File: src/rtl/boa_mem_arbiter_pkg.sv
// Shared types for the boa memory arbiter: owner encoding, request bundle
// and a helper that decides whether a bus is presenting a request.
package boa_mem_arbiter_pkg;

   // Width of the starvation counter; limits above 15 cannot be represented.
   localparam int unsigned STARVE_W = 4;

   typedef enum logic [1:0] {
      ARB_NONE = 2'd0,
      ARB_PBUS = 2'd1,
      ARB_DBUS = 2'd2
   } boa_arb_owner_t;

   // Request side of one bus, gathered so the winner can be muxed as a unit.
   typedef struct packed {
      logic        re;
      logic [3:0]  we;
      logic [31:2] addr;
      logic [31:0] wdata;
   } boa_mem_req_t;

   // A read and a write are treated identically: either one is a request.
   function automatic logic req_active(input boa_mem_req_t r);
      return r.re | (|r.we);
   endfunction

endpackage : boa_mem_arbiter_pkg

File: src/rtl/boa_mem_arbiter_if.sv
// Word-addressed memory bus between a CPU-side requester and a memory.
// MEM is the view of whoever serves requests; CPU is the view of whoever issues them.
interface boa_mem_bus;

   logic        re;
   logic [3:0]  we;
   logic [31:2] addr;
   logic [31:0] wdata;
   logic [31:0] rdata;
   logic        ready;

   modport MEM (
      input  re,
      input  we,
      input  addr,
      input  wdata,
      output rdata,
      output ready
   );

   modport CPU (
      output re,
      output we,
      output addr,
      output wdata,
      input  rdata,
      input  ready
   );

endinterface : boa_mem_bus

File: src/rtl/boa_mem_arbiter.sv
// Shares a single memory port between the fetch bus (pbus) and the data bus
// (dbus). Arbitration and routing are combinational, so a grant reaches the
// memory in the same cycle the request appears. An owner register remembers
// who issued the outstanding access so only that bus receives ready.
module boa_mem_arbiter
   import boa_mem_arbiter_pkg::*;
#(
   parameter int unsigned starve_limit  = 4,     // 1..15 consecutive preferred grants
   parameter bit          data_priority = 1'b1   // 1: dbus wins ties, 0: pbus wins ties
) (
   input  logic        clk,
   input  logic        rst,
   boa_mem_bus.MEM     pbus,
   boa_mem_bus.MEM     dbus,
   boa_mem_bus.CPU     mbus,
   output logic [1:0]  owner
);

   localparam logic [STARVE_W-1:0] STARVE_MAX = STARVE_W'(starve_limit);

   // Which bus wins ties, and which one the starvation counter protects.
   localparam boa_arb_owner_t PREF_BUS  = data_priority ? ARB_DBUS : ARB_PBUS;
   localparam boa_arb_owner_t OTHER_BUS = data_priority ? ARB_PBUS : ARB_DBUS;

   boa_arb_owner_t       owner_q, owner_d;
   logic [STARVE_W-1:0]  starve_cnt_q, starve_cnt_d;

   boa_mem_req_t         p_req_s, d_req_s, sel_req_s;
   boa_arb_owner_t       winner;
   boa_arb_owner_t       sel_bus;
   logic                 p_req, d_req;
   logic                 pref_req, other_req;
   logic                 slot_open;
   logic                 starved;

   // Bundle each bus's request fields for muxing.
   always_comb begin
      p_req_s = '{re: pbus.re, we: pbus.we, addr: pbus.addr, wdata: pbus.wdata};
      d_req_s = '{re: dbus.re, we: dbus.we, addr: dbus.addr, wdata: dbus.wdata};
   end

   // Owner and starvation counter registers; control state is cleared by a synchronous reset.
   always_ff @(posedge clk) begin
      // NOTE: state flops use non-blocking assignments so every flop samples
      // its _d value from before this edge, regardless of statement order.
      if (rst) begin
         owner_q      <= ARB_NONE;
         starve_cnt_q <= '0;
      end else begin
         owner_q      <= owner_d;
         starve_cnt_q <= starve_cnt_d;
      end
   end

   // Arbitration: pick the winner of an open issue slot and compute next state.
   always_comb begin
      // NOTE: every output of this block gets a default first; a path that
      // left one unassigned would infer a latch.
      winner       = ARB_NONE;
      owner_d      = owner_q;
      starve_cnt_d = starve_cnt_q;

      p_req     = req_active(p_req_s);
      d_req     = req_active(d_req_s);
      pref_req  = data_priority ? d_req : p_req;
      other_req = data_priority ? p_req : d_req;

      // A slot opens when nothing is outstanding or the outstanding access completes.
      slot_open = (owner_q == ARB_NONE) || mbus.ready;
      starved   = (starve_cnt_q == STARVE_MAX);

      if (!rst && slot_open) begin
         if (pref_req && other_req) begin
            winner = starved ? OTHER_BUS : PREF_BUS;
         end else if (pref_req) begin
            winner = PREF_BUS;
         end else if (other_req) begin
            winner = OTHER_BUS;
         end
         // An open slot with no requester leaves the port idle.
         owner_d = winner;
      end

      // The counter only matters while the non-preferred bus is waiting.
      if (!other_req) begin
         starve_cnt_d = '0;
      end else if (winner == PREF_BUS) begin
         if (starve_cnt_q != STARVE_MAX) begin
            starve_cnt_d = starve_cnt_q + 1'b1;
         end
      end else if (winner == OTHER_BUS) begin
         starve_cnt_d = '0;
      end
   end

   // Memory-side mux: the winner drives the port in an open slot, otherwise
   // the command is idle and address/data follow the current owner.
   always_comb begin
      sel_bus   = (winner != ARB_NONE) ? winner : owner_q;
      sel_req_s = (sel_bus == ARB_DBUS) ? d_req_s : p_req_s;

      mbus.re    = (winner != ARB_NONE) ? sel_req_s.re : 1'b0;
      mbus.we    = (winner != ARB_NONE) ? sel_req_s.we : 4'b0000;
      mbus.addr  = sel_req_s.addr;
      mbus.wdata = sel_req_s.wdata;
   end

   // Response routing: ready goes only to the owner; rdata is broadcast.
   always_comb begin
      pbus.ready = !rst && mbus.ready && (owner_q == ARB_PBUS);
      dbus.ready = !rst && mbus.ready && (owner_q == ARB_DBUS);
      pbus.rdata = mbus.rdata;
      dbus.rdata = mbus.rdata;
   end

   assign owner = owner_q;

endmodule : boa_mem_arbiter
File: src/flat_wrapper.sv
// flat-port wrapper written by rule: the top's interface ports become plain ports
module boa_mem_arbiter_flat import boa_mem_arbiter_pkg::*;
#(
   parameter int unsigned starve_limit  = 4,                                          
   parameter bit          data_priority = 1'b1                                          
)
  (clk, rst, owner, pbus_re, pbus_we, pbus_addr, pbus_wdata, pbus_rdata, pbus_ready, dbus_re, dbus_we, dbus_addr, dbus_wdata, dbus_rdata, dbus_ready, mbus_re, mbus_we, mbus_addr, mbus_wdata, mbus_rdata, mbus_ready);
  boa_mem_bus pbus_i ();
  boa_mem_bus dbus_i ();
  boa_mem_bus mbus_i ();
  input  logic clk;
  input  logic rst;
  output logic [1:0] owner;
  input wire logic [$bits(pbus_i.re)-1:0] pbus_re;
  input wire logic [$bits(pbus_i.we)-1:0] pbus_we;
  input wire logic [$bits(pbus_i.addr)-1:0] pbus_addr;
  input wire logic [$bits(pbus_i.wdata)-1:0] pbus_wdata;
  output wire logic [$bits(pbus_i.rdata)-1:0] pbus_rdata;
  output wire logic [$bits(pbus_i.ready)-1:0] pbus_ready;
  input wire logic [$bits(dbus_i.re)-1:0] dbus_re;
  input wire logic [$bits(dbus_i.we)-1:0] dbus_we;
  input wire logic [$bits(dbus_i.addr)-1:0] dbus_addr;
  input wire logic [$bits(dbus_i.wdata)-1:0] dbus_wdata;
  output wire logic [$bits(dbus_i.rdata)-1:0] dbus_rdata;
  output wire logic [$bits(dbus_i.ready)-1:0] dbus_ready;
  output wire logic [$bits(mbus_i.re)-1:0] mbus_re;
  output wire logic [$bits(mbus_i.we)-1:0] mbus_we;
  output wire logic [$bits(mbus_i.addr)-1:0] mbus_addr;
  output wire logic [$bits(mbus_i.wdata)-1:0] mbus_wdata;
  input wire logic [$bits(mbus_i.rdata)-1:0] mbus_rdata;
  input wire logic [$bits(mbus_i.ready)-1:0] mbus_ready;
  assign pbus_i.re = pbus_re;
  assign pbus_i.we = pbus_we;
  assign pbus_i.addr = pbus_addr;
  assign pbus_i.wdata = pbus_wdata;
  assign pbus_rdata = pbus_i.rdata;
  assign pbus_ready = pbus_i.ready;
  assign dbus_i.re = dbus_re;
  assign dbus_i.we = dbus_we;
  assign dbus_i.addr = dbus_addr;
  assign dbus_i.wdata = dbus_wdata;
  assign dbus_rdata = dbus_i.rdata;
  assign dbus_ready = dbus_i.ready;
  assign mbus_re = mbus_i.re;
  assign mbus_we = mbus_i.we;
  assign mbus_addr = mbus_i.addr;
  assign mbus_wdata = mbus_i.wdata;
  assign mbus_i.rdata = mbus_rdata;
  assign mbus_i.ready = mbus_ready;
  boa_mem_arbiter #(.starve_limit(starve_limit), .data_priority(data_priority)) u_core (.clk(clk), .rst(rst), .pbus(pbus_i), .dbus(dbus_i), .mbus(mbus_i), .owner(owner));
endmodule
File: config.mk
export PLATFORM = asap7
export DESIGN_NAME = boa_mem_arbiter_flat
export DESIGN_NICKNAME = d
export VERILOG_FILES = /design/src/rtl/boa_mem_arbiter_pkg.sv /design/src/rtl/boa_mem_arbiter_if.sv /design/src/rtl/boa_mem_arbiter.sv /design/src/flat_wrapper.sv
export SDC_FILE = /design/constraint.sdc
export NUM_CORES = 1
export LEC_CHECK = 0
export ABC_AREA = 1
export ABC_CLOCK_PERIOD_IN_PS = 189
export BUFFER_PORTS_ARGS = -buffer_cell BUFx2_ASAP7_75t_R
export CORE_MARGIN = 2.5
export CORE_UTILIZATION = 36
export CORNER = BC
export CTS_BUF_LIST = BUFx4_ASAP7_75t_R
export DETAILED_ROUTE_END_ITERATION = 16
export PLACE_DENSITY_LB_ADDON = 0.12
export SLEW_MARGIN = 5
export SYNTH_ARGS = -nofsm -noshare
export SYNTH_HDL_FRONTEND = slang
export SYNTH_SLANG_ARGS = --single-unit
File: constraint.sdc
# times in ps, capacitances in fF
create_clock -name clk -period 189 [get_ports clk]
set_input_delay 18.9 -clock clk [delete_from_list [all_inputs] [get_ports clk]]
set_output_delay 18.9 -clock clk [all_outputs]
set_load 2 [all_outputs]
==> results.py, run 1 <==
metrics = {
    "worst_hold_path": {
        "whs_path_depth": 3,
        "worstHoldEndpoint": "u_core.owner[1]$_SDFFE_PP0P_",
        "hold_path_class": "in2reg",
        "worstHoldStart": "rst",
    },
    "floorplan": {
        "initial_core_util_pct": 37.13,
        "num_rows": 38,
        "ios": 304,
        "chipHeight_um": 15.53,
        "dieArea_um2": 241.1,
        "fp.dieW_um": 15.53,
        "core_area_um2": 107.5,
    },
    "logic_synthesis": {
        "synth_comb_area_leader": "simple AND/OR/NAND/NOR gates",
        "synth-compound-area-share_pct": 26.53,
        "synth_adder_area_share_pct": 0,
        "syn-mean-instance-area_um2": 0.1099,
        "syn_area_um2": 39.91,
        "yosysSeqAreaShare_pct": 4.384,
        "synthXorXnorAreaFrac_pct": 0.8038,
        "syn_nets": 532,
        "synth_seq_cells": 6,
        "synth_flop_cell": "DFFHQNx1",
        "netlist_instances": 363,
        "synth_cell_type_count": 24,
        "synthArstFlopShare_pct": 0,
        "synth-simple-area-share_pct": 47.39,
        "synth_warnings": 1,
    },
    "clock_network": {
        "cts_num_sinks": 6,
        "cts_tree": "built",
        "cts_made_buffers": 3,
        "clk_latency_ps": 33,
        "cts_buffer_depth": 2,
        "root_buffer": "BUFx4",
        "cts.htree.levels": 1,
        "clkTransAtPathRegs_ps": 8,
    },
    "detailed_routing": {
        "num_vias": 3916,
        "antenna_left": 0,
        "wire_per_inst_um": 2.377,
        "drt_pass1_iterations": 4,
        "avgViaCountPerCell": 6.148,
        "drtIter0Drc": 120,
        "drc": 0,
        "drt_wl_total_um": 1514,
    },
    "final_layout": {
        "drive_gt1_share_pct": 57.22,
        "diodes": 0,
        "final_nets": 732,
        "postLayoutCoreUtil_pct": 59.73,
        "stdcell_count": 637,
        "area_growth_pct": 60.87,
    },
    "power_and_ir_drop": {
        "p_per_area_nw_per_um2": 10230,
        "internal_power_uw": 375.1,
        "swShare_pct": 42.88,
        "p_comb_share_pct": 83.9,
        "ir_drop_mv": 4.037,
        "seq_power_share_pct": 7.9,
        "total_power_uw": 656.8,
        "switching_power_uw": 281.6,
        "p_clk_share_pct": 8.2,
        "leakagePower_nw": 47.82,
    },
    "sta": {
        "period_needed_ps": 241.6,
        "setup_viol": 67,
        "hold_viol": 0,
        "fmax_ghz": 4.140,
        "relSlewSlack_pct": 83.84,
        "drv_slew": 0,
        "fin_ws_ps": -52.56,
        "rsz0062_at_grt": "yes",
        "period_share_pct": 127.8,
        "skew_ps": 0.5757,
        "tightest_slew_ps": 51.70,
    },
    "worst_setup_path": {
        "regToRegSetupSlack_ps": 13,
        "cpMaxStageDelayCell": "DFFHQNx1",
        "critPathLaunchType": "flop",
        "reg2reg_depth": 10,
        "worstPathCellList": "INVx2 -> NOR2x1 -> NAND2x2 -> OAI21x1 -> NAND2x2 -> BUFx6f -> BUFx6f -> AOI21x1 -> NOR2x1 -> BUFx2",
        "worstPathArrival_ps": 223,
        "r2r-end": "u_core.starve_cnt_q[3]$_SDFFE_PP0P_",
        "endpoint_kind": "output pin",
        "slowest_delay_ps": 40,
        "cp_max_fo": 8,
        "crit_buf_inv": 4,
        "r2r-start": "u_core.owner[0]$_SDFFE_PP0P_",
        "critical_path.top_delay_family": "buffers and inverters",
        "required_ps": 170,
        "path_class": "reg2out",
    },
    "place": {
        "dp_slack_ps": -20.83,
        "port_buffers": 207,
        "place_hpwl_um": 1342,
        "gp_congestion": 0.5214,
        "dp.cells": 621,
    },
    "global_routing": {
        "grt-ovfl-total": 0,
        "track_usage_pct": 7.229,
        "grt_first_pass_wirelength_um": 2226,
        "grt_pass1_vias": 3975,
        "grt_max_degree": 15,
    },
    "run": {
        "cap_violations": 0,
    },
    "outcome": {
        "violations": "negative setup slack",
        "status": "finished with violations",
    },
}
[layout make-up]
cell class	count	area [um2]
clock buffers	3	0.3062
fillers	594	43.29
inverters	13	0.6853
multi-input cells	253	31.84
flip-flops and latches	6	1.750
well taps	76	2.216
repair buffers	286	27.40
[repair_timing]
item                       in CTS  in global routing
setup buffers                   5                  3
pin swaps                      24                 27
gates cloned                    5                  0
setup endpoints to repair      67                 67
hold buffers                    0                  0
gates resized for setup        67                 24
[per-stage QoR]
step,setup TNS [ps],instance area [um2],hold WS (ps)
CTS,-3281,62.94,14.18
detailed placement,-1284,57.31,37.86
finish,-3288,64.20,14.45
global route,-3919,64.20,15.43
global placement,-1180,57.31,37.86
floorplan,-783.8,40.21,28.60
[layout by cell type, fill, tap and decap left out, types with 3 or more instances in the layout]
master	netlist	final
NAND3x1	62	47
INVx1	11	9
NAND2x2	2	3
NOR2x2	3	3
BUFx12f	2	12
BUFx6f	6	25
DFFHQNx1	6	6
BUFx16f	0	3
BUFx4	0	3
NOR2x1	17	17
NAND3x2	0	15
BUFx3	9	80
BUFx2	71	163
OAI21x1	76	76
NAND2x1	69	68
AOI21x1	13	13
[routing by layer]
layer,share of wire [%],routed length (um),GRT usage (%)
M7,0,0,0
M6,0.40,6,0.2964
M5,16,238,6.352
M4,15,226,5.199
M3,37,559,11.32
M2,32,483,13.33
[worst reg2reg max path: stages, from the launching register on]
cell and delay (ps):
DFFHQNx1 40, NAND2x1 9, AOI21x1 15, BUFx3 17
OAI21x1 10, BUFx3 15, BUFx3 12, BUFx3 14
NOR2x1 14, NAND2x1 10, AOI21x1 9
[cell families after synthesis]
logic type,Yosys count
and+or+nand+nor,160
xor gates and xnor gates,2
DFF,6
buffers and inverters,104
AOI/OAI and AO/OA,91
[state kept, by name, indices dropped and copies added (netlist names)]
name	count
u_core.starve_cnt_q	4
u_core.owner	2
[Yosys cell counts (2+ instances only)]
cell type	n	area, um2
BUFx4f	2	0.2333
AOI21x1	13	1.516
INVx3	2	0.1458
XOR2x2	2	0.3208
AND2x2	2	0.1750
DFFHQNx1	6	1.750
BUFx6f	6	0.8748
OA21x2	2	0.2041
NOR2x1	17	1.487
BUFx2	71	5.176
OAI21x1	76	8.865
NAND2x1	69	6.036
NAND3x1	62	9.944
INVx1	11	0.4811
BUFx12f	2	0.5249
NAND2x2	2	0.2916
NOR2x2	3	0.4374
BUFx3	9	0.7873
[power groups by stage]
stage / clock (mW) / combinational (mW) / sequential, mW
floorplan: 0 / 0.296 / 0.0541
global placement: 0 / 0.477 / 0.0530
detailed placement: 0 / 0.479 / 0.0530
CTS: 0.0548 / 0.546 / 0.0519
global route: 0.0567 / 0.576 / 0.0520
finish: 0.0536 / 0.551 / 0.0519
[worst max-delay path by stage]
| stage | endpoint | cells after the start | from | slack (ps) |
|---|---|---|---|---|
| after floorplan | mbus_addr[10] | 10 | u_core.owner[1]$_SDFFE_PP0P_ | -14 |
| after global placement | mbus_wdata[2] | 9 | u_core.starve_cnt_q[3]$_SDFFE_PP0P_ | -22 |
| after detailed placement | mbus_we[2] | 10 | u_core.starve_cnt_q[3]$_SDFFE_PP0P_ | -21 |
| after CTS | mbus_we[2] | 10 | u_core.starve_cnt_q[3]$_SDFFE_PP0P_ | -53 |
| after global routing | mbus_wdata[30] | 10 | u_core.starve_cnt_q[3]$_SDFFE_PP0P_ | -62 |
| final | mbus_we[2] | 10 | u_core.starve_cnt_q[3]$_SDFFE_PP0P_ | -53 |
(Power assumes the default switching activity.)
==> run 2: changes to the inputs <==
--- a/config.mk
+++ b/config.mk
@@ -6,7 +6,7 @@
 export NUM_CORES = 1
 export LEC_CHECK = 0
 export ABC_AREA = 1
-export ABC_CLOCK_PERIOD_IN_PS = 189
+export ABC_CLOCK_PERIOD_IN_PS = 210
 export BUFFER_PORTS_ARGS = -buffer_cell BUFx2_ASAP7_75t_R
 export CORE_MARGIN = 2.5
 export CORE_UTILIZATION = 36
==> constraint.sdc (replaced) <==
# times in ps, capacitances in fF
create_clock -name clk -period 210 [get_ports clk]
set_input_delay 21 -clock clk [delete_from_list [all_inputs] [get_ports clk]]
set_output_delay 21 -clock clk [all_outputs]
set_load 2 [all_outputs]
==> run 2 against run 1 <==
  * Critical path depth rose by 1
  * Non-clock buffer count fell by 18
  * Register-to-register slack improved by 27 ps
  * Critical endpoint is now mbus_addr[27]
  * The run still ends with negative setup slack unresolved
==> results.py, run 2 (synthesis gave the netlist of run 1 again) <==
metrics = {
    "final_layout": {
        "diodes": 0,
        "stdcell_count": 619,
        "regArea_um2": 1.750,
        "registers.top_by_ff_count": "u_core.starve_cnt_q",
        "final_nets": 714,
        "drive_gt1_share_pct": 53.04,
        "n_fill_cell": 620,
        "area_growth_pct": 47.32,
        "final_common_cell": "BUFx2",
        "largest_reg_flops": 4,
        "final_cell_mix": "BUFx2 (151), BUFx3 (88), OAI21x1 (76), NAND2x1 (68), NAND3x1 (61)",
        "multi_input_area_um2": 30.06,
    },
    "floorplan": {
        "ios": 304,
        "dieArea_um2": 241.1,
        "fp.dieW_um": 15.53,
        "chipHeight_um": 15.53,
        "num_rows": 38,
        "core_area_um2": 107.5,
        "initial_core_util_pct": 37.13,
    },
    "detailed_routing": {
        "m4_length_um": 230,
        "num_vias": 3814,
        "wl_m3_um": 547,
        "drc": 0,
        "wl_m2_um": 444,
        "avgViaCountPerCell": 6.162,
        "drt_wl_total_um": 1470,
        "drtIter0Drc": 103,
        "antenna_left": 0,
        "top_layer_used": "M6",
        "wire_per_inst_um": 2.375,
        "drt_pass1_iterations": 4,
    },
    "worst_hold_path": {
        "hold_path_class": "in2reg",
    },
    "sta": {
        "fin_ws_ps": -29.28,
        "rsz0062_at_grt": "yes",
        "period_share_pct": 113.9,
        "relSlewSlack_pct": 84.30,
        "drv_slew": 0,
        "hold_viol": 0,
        "setup_viol": 67,
        "fmax_ghz": 4.179,
        "tightest_slew_ps": 50.23,
        "period_needed_ps": 239.3,
        "skew_ps": 0.6257,
    },
    "worst_setup_path": {
        "cp_max_fo": 11,
        "worstPathArrival_ps": 218,
        "endpoint_kind": "output pin",
        "critPathLaunchType": "flop",
        "path_class": "reg2out",
        "required_ps": 189,
    },
    "power_and_ir_drop": {
        "p_per_area_nw_per_um2": 9318,
        "ir_drop_mv": 2.455,
        "total_power_uw": 547.8,
        "leakagePower_nw": 41.54,
    },
    "clock_network": {
        "cts_buffer_depth": 2,
        "clkTransAtPathRegs_ps": 8,
        "root_buffer": "BUFx4",
        "clk_latency_ps": 33,
        "cts_made_buffers": 3,
        "cts.htree.levels": 1,
        "cts_hold_buf": 0,
        "cts_num_sinks": 6,
        "cts_tree": "built",
    },
    "global_routing": {
        "track_usage_pct": 7.083,
        "grt_first_pass_wirelength_um": 2204,
        "grt-ovfl-total": 0,
        "grt_max_degree": 14,
        "grt_pass1_vias": 3882,
    },
    "outcome": {
        "status": "finished with violations",
        "violations": "negative setup slack",
    },
    "place": {
        "gp_congestion": 0.5280,
        "place_hpwl_um": 1339,
        "dp_slack_ps": -2.441,
        "port_buffers": 207,
        "dp.cells": 608,
    },
    "run": {
        "cap_violations": 0,
    },
}
[run 2: cell types whose count changed in the layout (fill, tap and decap cells not counted), sizes merged]
| cell | before | now |
|---|---|---|
| BUF | 289 | 271 |
[run 2: layout make-up]
class / count / share of cell area [%]
inverters: 13 / 1.091
multi-input cells: 253 / 51.14
repair buffers: 268 / 40.50
flip-flops and latches: 6 / 2.976
clock buffers: 3 / 0.5208
well taps: 76 / 3.770
[run 2: report_power, final]
group          total, mW  internal (mW)  switching, mW  leakage (nW)
logic              0.453          0.230          0.223          40.3
registers         0.0471         0.0458        0.00134         0.979
clock network     0.0479         0.0338         0.0140         0.228
total              0.548          0.309          0.239          41.5
[run 2: worst paths after layout]
check                                           start                                   to  slack, ps  depth (start not counted)
setup reg to reg  u_core.starve_cnt_q[3]$_SDFFE_PP0P_  u_core.starve_cnt_q[1]$_SDFFE_PP0P_         41                         10
hold / removal                                    rst         u_core.owner[1]$_SDFFE_PP0P_         16                          3
setup / recovery  u_core.starve_cnt_q[3]$_SDFFE_PP0P_                        mbus_addr[27]        -29                         11
hold reg to reg   u_core.starve_cnt_q[1]$_SDFFE_PP0P_  u_core.starve_cnt_q[1]$_SDFFE_PP0P_         51                          3
[run 2: layer usage]
| layer | GRT usage [%] | vias up |
|---|---|---|
| M2 | 12.24 | 1828 |
| M1 | - | 1504 |
| M7 | 0 | - |
| M5 | 6.319 | 38 |
| M6 | 0.3953 | 0 |
| M3 | 11.37 | 260 |
| M4 | 5.504 | 184 |
[run 2: stage by stage]
step	utilization (%)	hold WS [ps]	setup TNS (ps)	area (um2)
floorplan	-	30.70	0	39.91
global placement	51.78	42.06	0	55.65
detailed placement	51.78	42.06	-22.84	55.65
CTS	54.41	15.94	-1848	58.48
global route	54.69	17.15	-2393	58.79
finish	54.69	16.27	-1784	58.79
[run 2: worst max-delay path: stages, from the launching register on]
cell and delay (ps):
DFFHQNx1 39, INVx2 9, NOR2x1 11, NAND2x2 12, BUFx3 15, NOR2x2 9
OAI21x1 13, BUFx3 20, BUFx12f 16, NAND3x1 9, NAND2x1 8, BUFx2 16
[run 2: what timing repair did]
action                                 CTS  global route
pin swaps                                2             1
setup buffers                            5             3
resized for setup                       69             3
setup endpoints to repair               67            67
endpoints found under the hold margin    0             0
==> run 3: changes to the inputs <==
--- a/config.mk
+++ b/config.mk
@@ -8,6 +8,7 @@
 export ABC_AREA = 1
 export ABC_CLOCK_PERIOD_IN_PS = 210
 export BUFFER_PORTS_ARGS = -buffer_cell BUFx2_ASAP7_75t_R
+export CORE_ASPECT_RATIO = 1.1
 export CORE_MARGIN = 2.5
 export CORE_UTILIZATION = 36
 export CORNER = BC
==> run 3 against run 2 <==
  * The run still ends with negative setup slack unresolved
  * Sequential share of layout area decreased by 0.19 points
  * Via count grew 2.4%
  * Non-clock buffer count grew 11
  * Fmax is 1.8% lower
  * Critical path type unchanged
  * Largest cell class unchanged
==> results.py, run 3 (synthesis gave the netlist of run 1 again) <==
metrics = {
    "detailed_routing": {
        "drtIter0Drc": 98,
        "drt_wl_total_um": 1545,
        "wl_m2_um": 445,
        "avgViaCountPerCell": 6.148,
        "drc": 0,
        "drt_pass1_iterations": 3,
        "m4_length_um": 263,
        "antenna_left": 0,
        "num_vias": 3904,
        "wl_m3_um": 627,
        "wire_per_inst_um": 2.433,
    },
    "clock_network": {
        "cts_tree": "built",
        "clkTransAtPathRegs_ps": 8,
        "cts_made_buffers": 3,
        "clk_latency_ps": 33,
        "cts_buffer_depth": 2,
        "root_buffer": "BUFx4",
        "cts.htree.levels": 1,
        "cts_num_sinks": 6,
        "cts_hold_buf": 0,
    },
    "sta": {
        "hold_ws_ps": 15.23,
        "period_needed_ps": 243.7,
        "rsz0062_at_grt": "yes",
        "setup_viol": 67,
        "fin_ws_ps": -33.73,
        "relSlewSlack_pct": 83.92,
        "period_share_pct": 116.1,
        "drv_slew": 0,
        "fmax_ghz": 4.103,
        "tightest_slew_ps": 51.44,
        "hold_viol": 0,
        "skew_ps": 0.6069,
    },
    "floorplan": {
        "fp.dieW_um": 15.04,
        "core_area_um2": 107.9,
        "num_rows": 40,
        "dieArea_um2": 241.2,
        "ios": 304,
        "chipHeight_um": 16.04,
        "initial_core_util_pct": 36.99,
    },
    "worst_setup_path": {
        "slowest_delay_ps": 37,
        "path_class": "reg2out",
        "critPathLaunchType": "flop",
        "cpMaxStageDelayCell": "DFFHQNx1",
        "required_ps": 189,
        "endpoint_kind": "output pin",
        "cp_max_fo": 10,
        "worstPathCellList": "INVx1 -> NOR2x1 -> NAND2x2 -> OAI21x1 -> NAND2x2 -> BUFx6f -> INVx5 -> BUFx12f -> OAI21x1 -> NAND2x1 -> BUFx2",
        "worstPathArrival_ps": 223,
    },
    "final_layout": {
        "final_nets": 726,
        "drive_gt1_share_pct": 54.59,
        "final_cell_mix": "BUFx2 (156), BUFx3 (80), OAI21x1 (76), NAND2x1 (68), NAND3x1 (57)",
        "final_common_cell": "BUFx2",
        "registers.top_by_ff_count": "u_core.starve_cnt_q",
        "n_fill_cell": 614,
        "largest_reg_flops": 4,
        "multi_input_area_um2": 30.53,
        "regArea_um2": 1.750,
        "diodes": 0,
        "area_growth_pct": 57.33,
    },
    "global_routing": {
        "grt_first_pass_wirelength_um": 2245,
        "grt_pass1_vias": 3917,
        "grt_max_degree": 19,
        "grt-ovfl-total": 0,
        "track_usage_pct": 7.350,
    },
    "place": {
        "port_buffers": 207,
        "gp_congestion": 0.5470,
        "dp_slack_ps": -9.669,
        "place_hpwl_um": 1337,
    },
    "power_and_ir_drop": {
        "ir_drop_mv": 3.217,
        "leakagePower_nw": 48.21,
        "total_power_uw": 560.5,
        "p_per_area_nw_per_um2": 8928,
    },
    "outcome": {
        "status": "finished with violations",
        "violations": "negative setup slack",
    },
    "worst_hold_path": {
        "hold_path_class": "in2reg",
    },
    "run": {
        "cap_violations": 0,
    },
}
[run 3: critical path, delay by kind of cell, from the launching register on]
kind | cells | cell delay [ps]
buffers and inverters | 5 | 73
AND/OR/NAND/NOR | 4 | 50
flip-flops | 1 | 37
AO/OA/AOI/OAI | 2 | 25
[run 3: routing by layer]
metal | up-vias | share of wire, % | GRT usage [%]
M5 | 36 | 13 | 5.146
M7 | - | 0 | 0
M6 | 2 | 0.52 | 0.4725
M4 | 183 | 17 | 6.232
M3 | 284 | 41 | 12.88
M1 | 1524 | - | -
M2 | 1875 | 29 | 12.16
[run 3: path summary, 6_finish.rpt]
kind,startpoint,endpoint,slack (ps),cells past startpoint
worst max-delay path,u_core.starve_cnt_q[3]$_SDFFE_PP0P_,mbus_wdata[21],-34,11
worst min-delay path,rst,u_core.owner[1]$_SDFFE_PP0P_,15,3
worst max register to register,u_core.starve_cnt_q[3]$_SDFFE_PP0P_,u_core.owner[0]$_SDFFE_PP0P_,24,10
worst min register to register,u_core.starve_cnt_q[1]$_SDFFE_PP0P_,u_core.starve_cnt_q[1]$_SDFFE_PP0P_,57,4
[run 3: what timing repair did]
| action | 4_1_cts | 5_1_grt |
|---|---|---|
| setup buffers | 6 | 2 |
| gates resized for setup | 107 | 9 |
| setup endpoints to repair | 67 | 67 |
| gates cloned | 8 | 2 |
| pin swaps | 18 | 34 |
[run 3: where the power goes]
part           internal, mW  total [mW]  switching [mW]
sequential           0.0457      0.0468         0.00103
clock                0.0339      0.0486          0.0147
combinational         0.236       0.465           0.230
total                 0.315       0.560           0.245
[run 3: area by class of cell]
cell class | count | area share (%)
clock buffer | 3 | 0.4877
sequential | 6 | 2.787
inverter | 13 | 1.115
timing repair buffer | 279 | 43.10
multi-input combinational | 253 | 48.63
timing repair inverter | 1 | 0.1626
tap | 80 | 3.716
[run 3: through the flow]
step / instances / area [um2] / TNS [ps] / utilization [%]
after global placement: 615 / 56.21 / -329.6 / 52.09
after CTS: 632 / 62.27 / -2059 / 57.72
after detailed placement: 615 / 56.21 / -390.7 / 52.09
after global routing: 635 / 62.78 / -2852 / 58.19
after floorplan: 363 / 39.91 / 0 / -
final: 635 / 62.78 / -2123 / 58.19
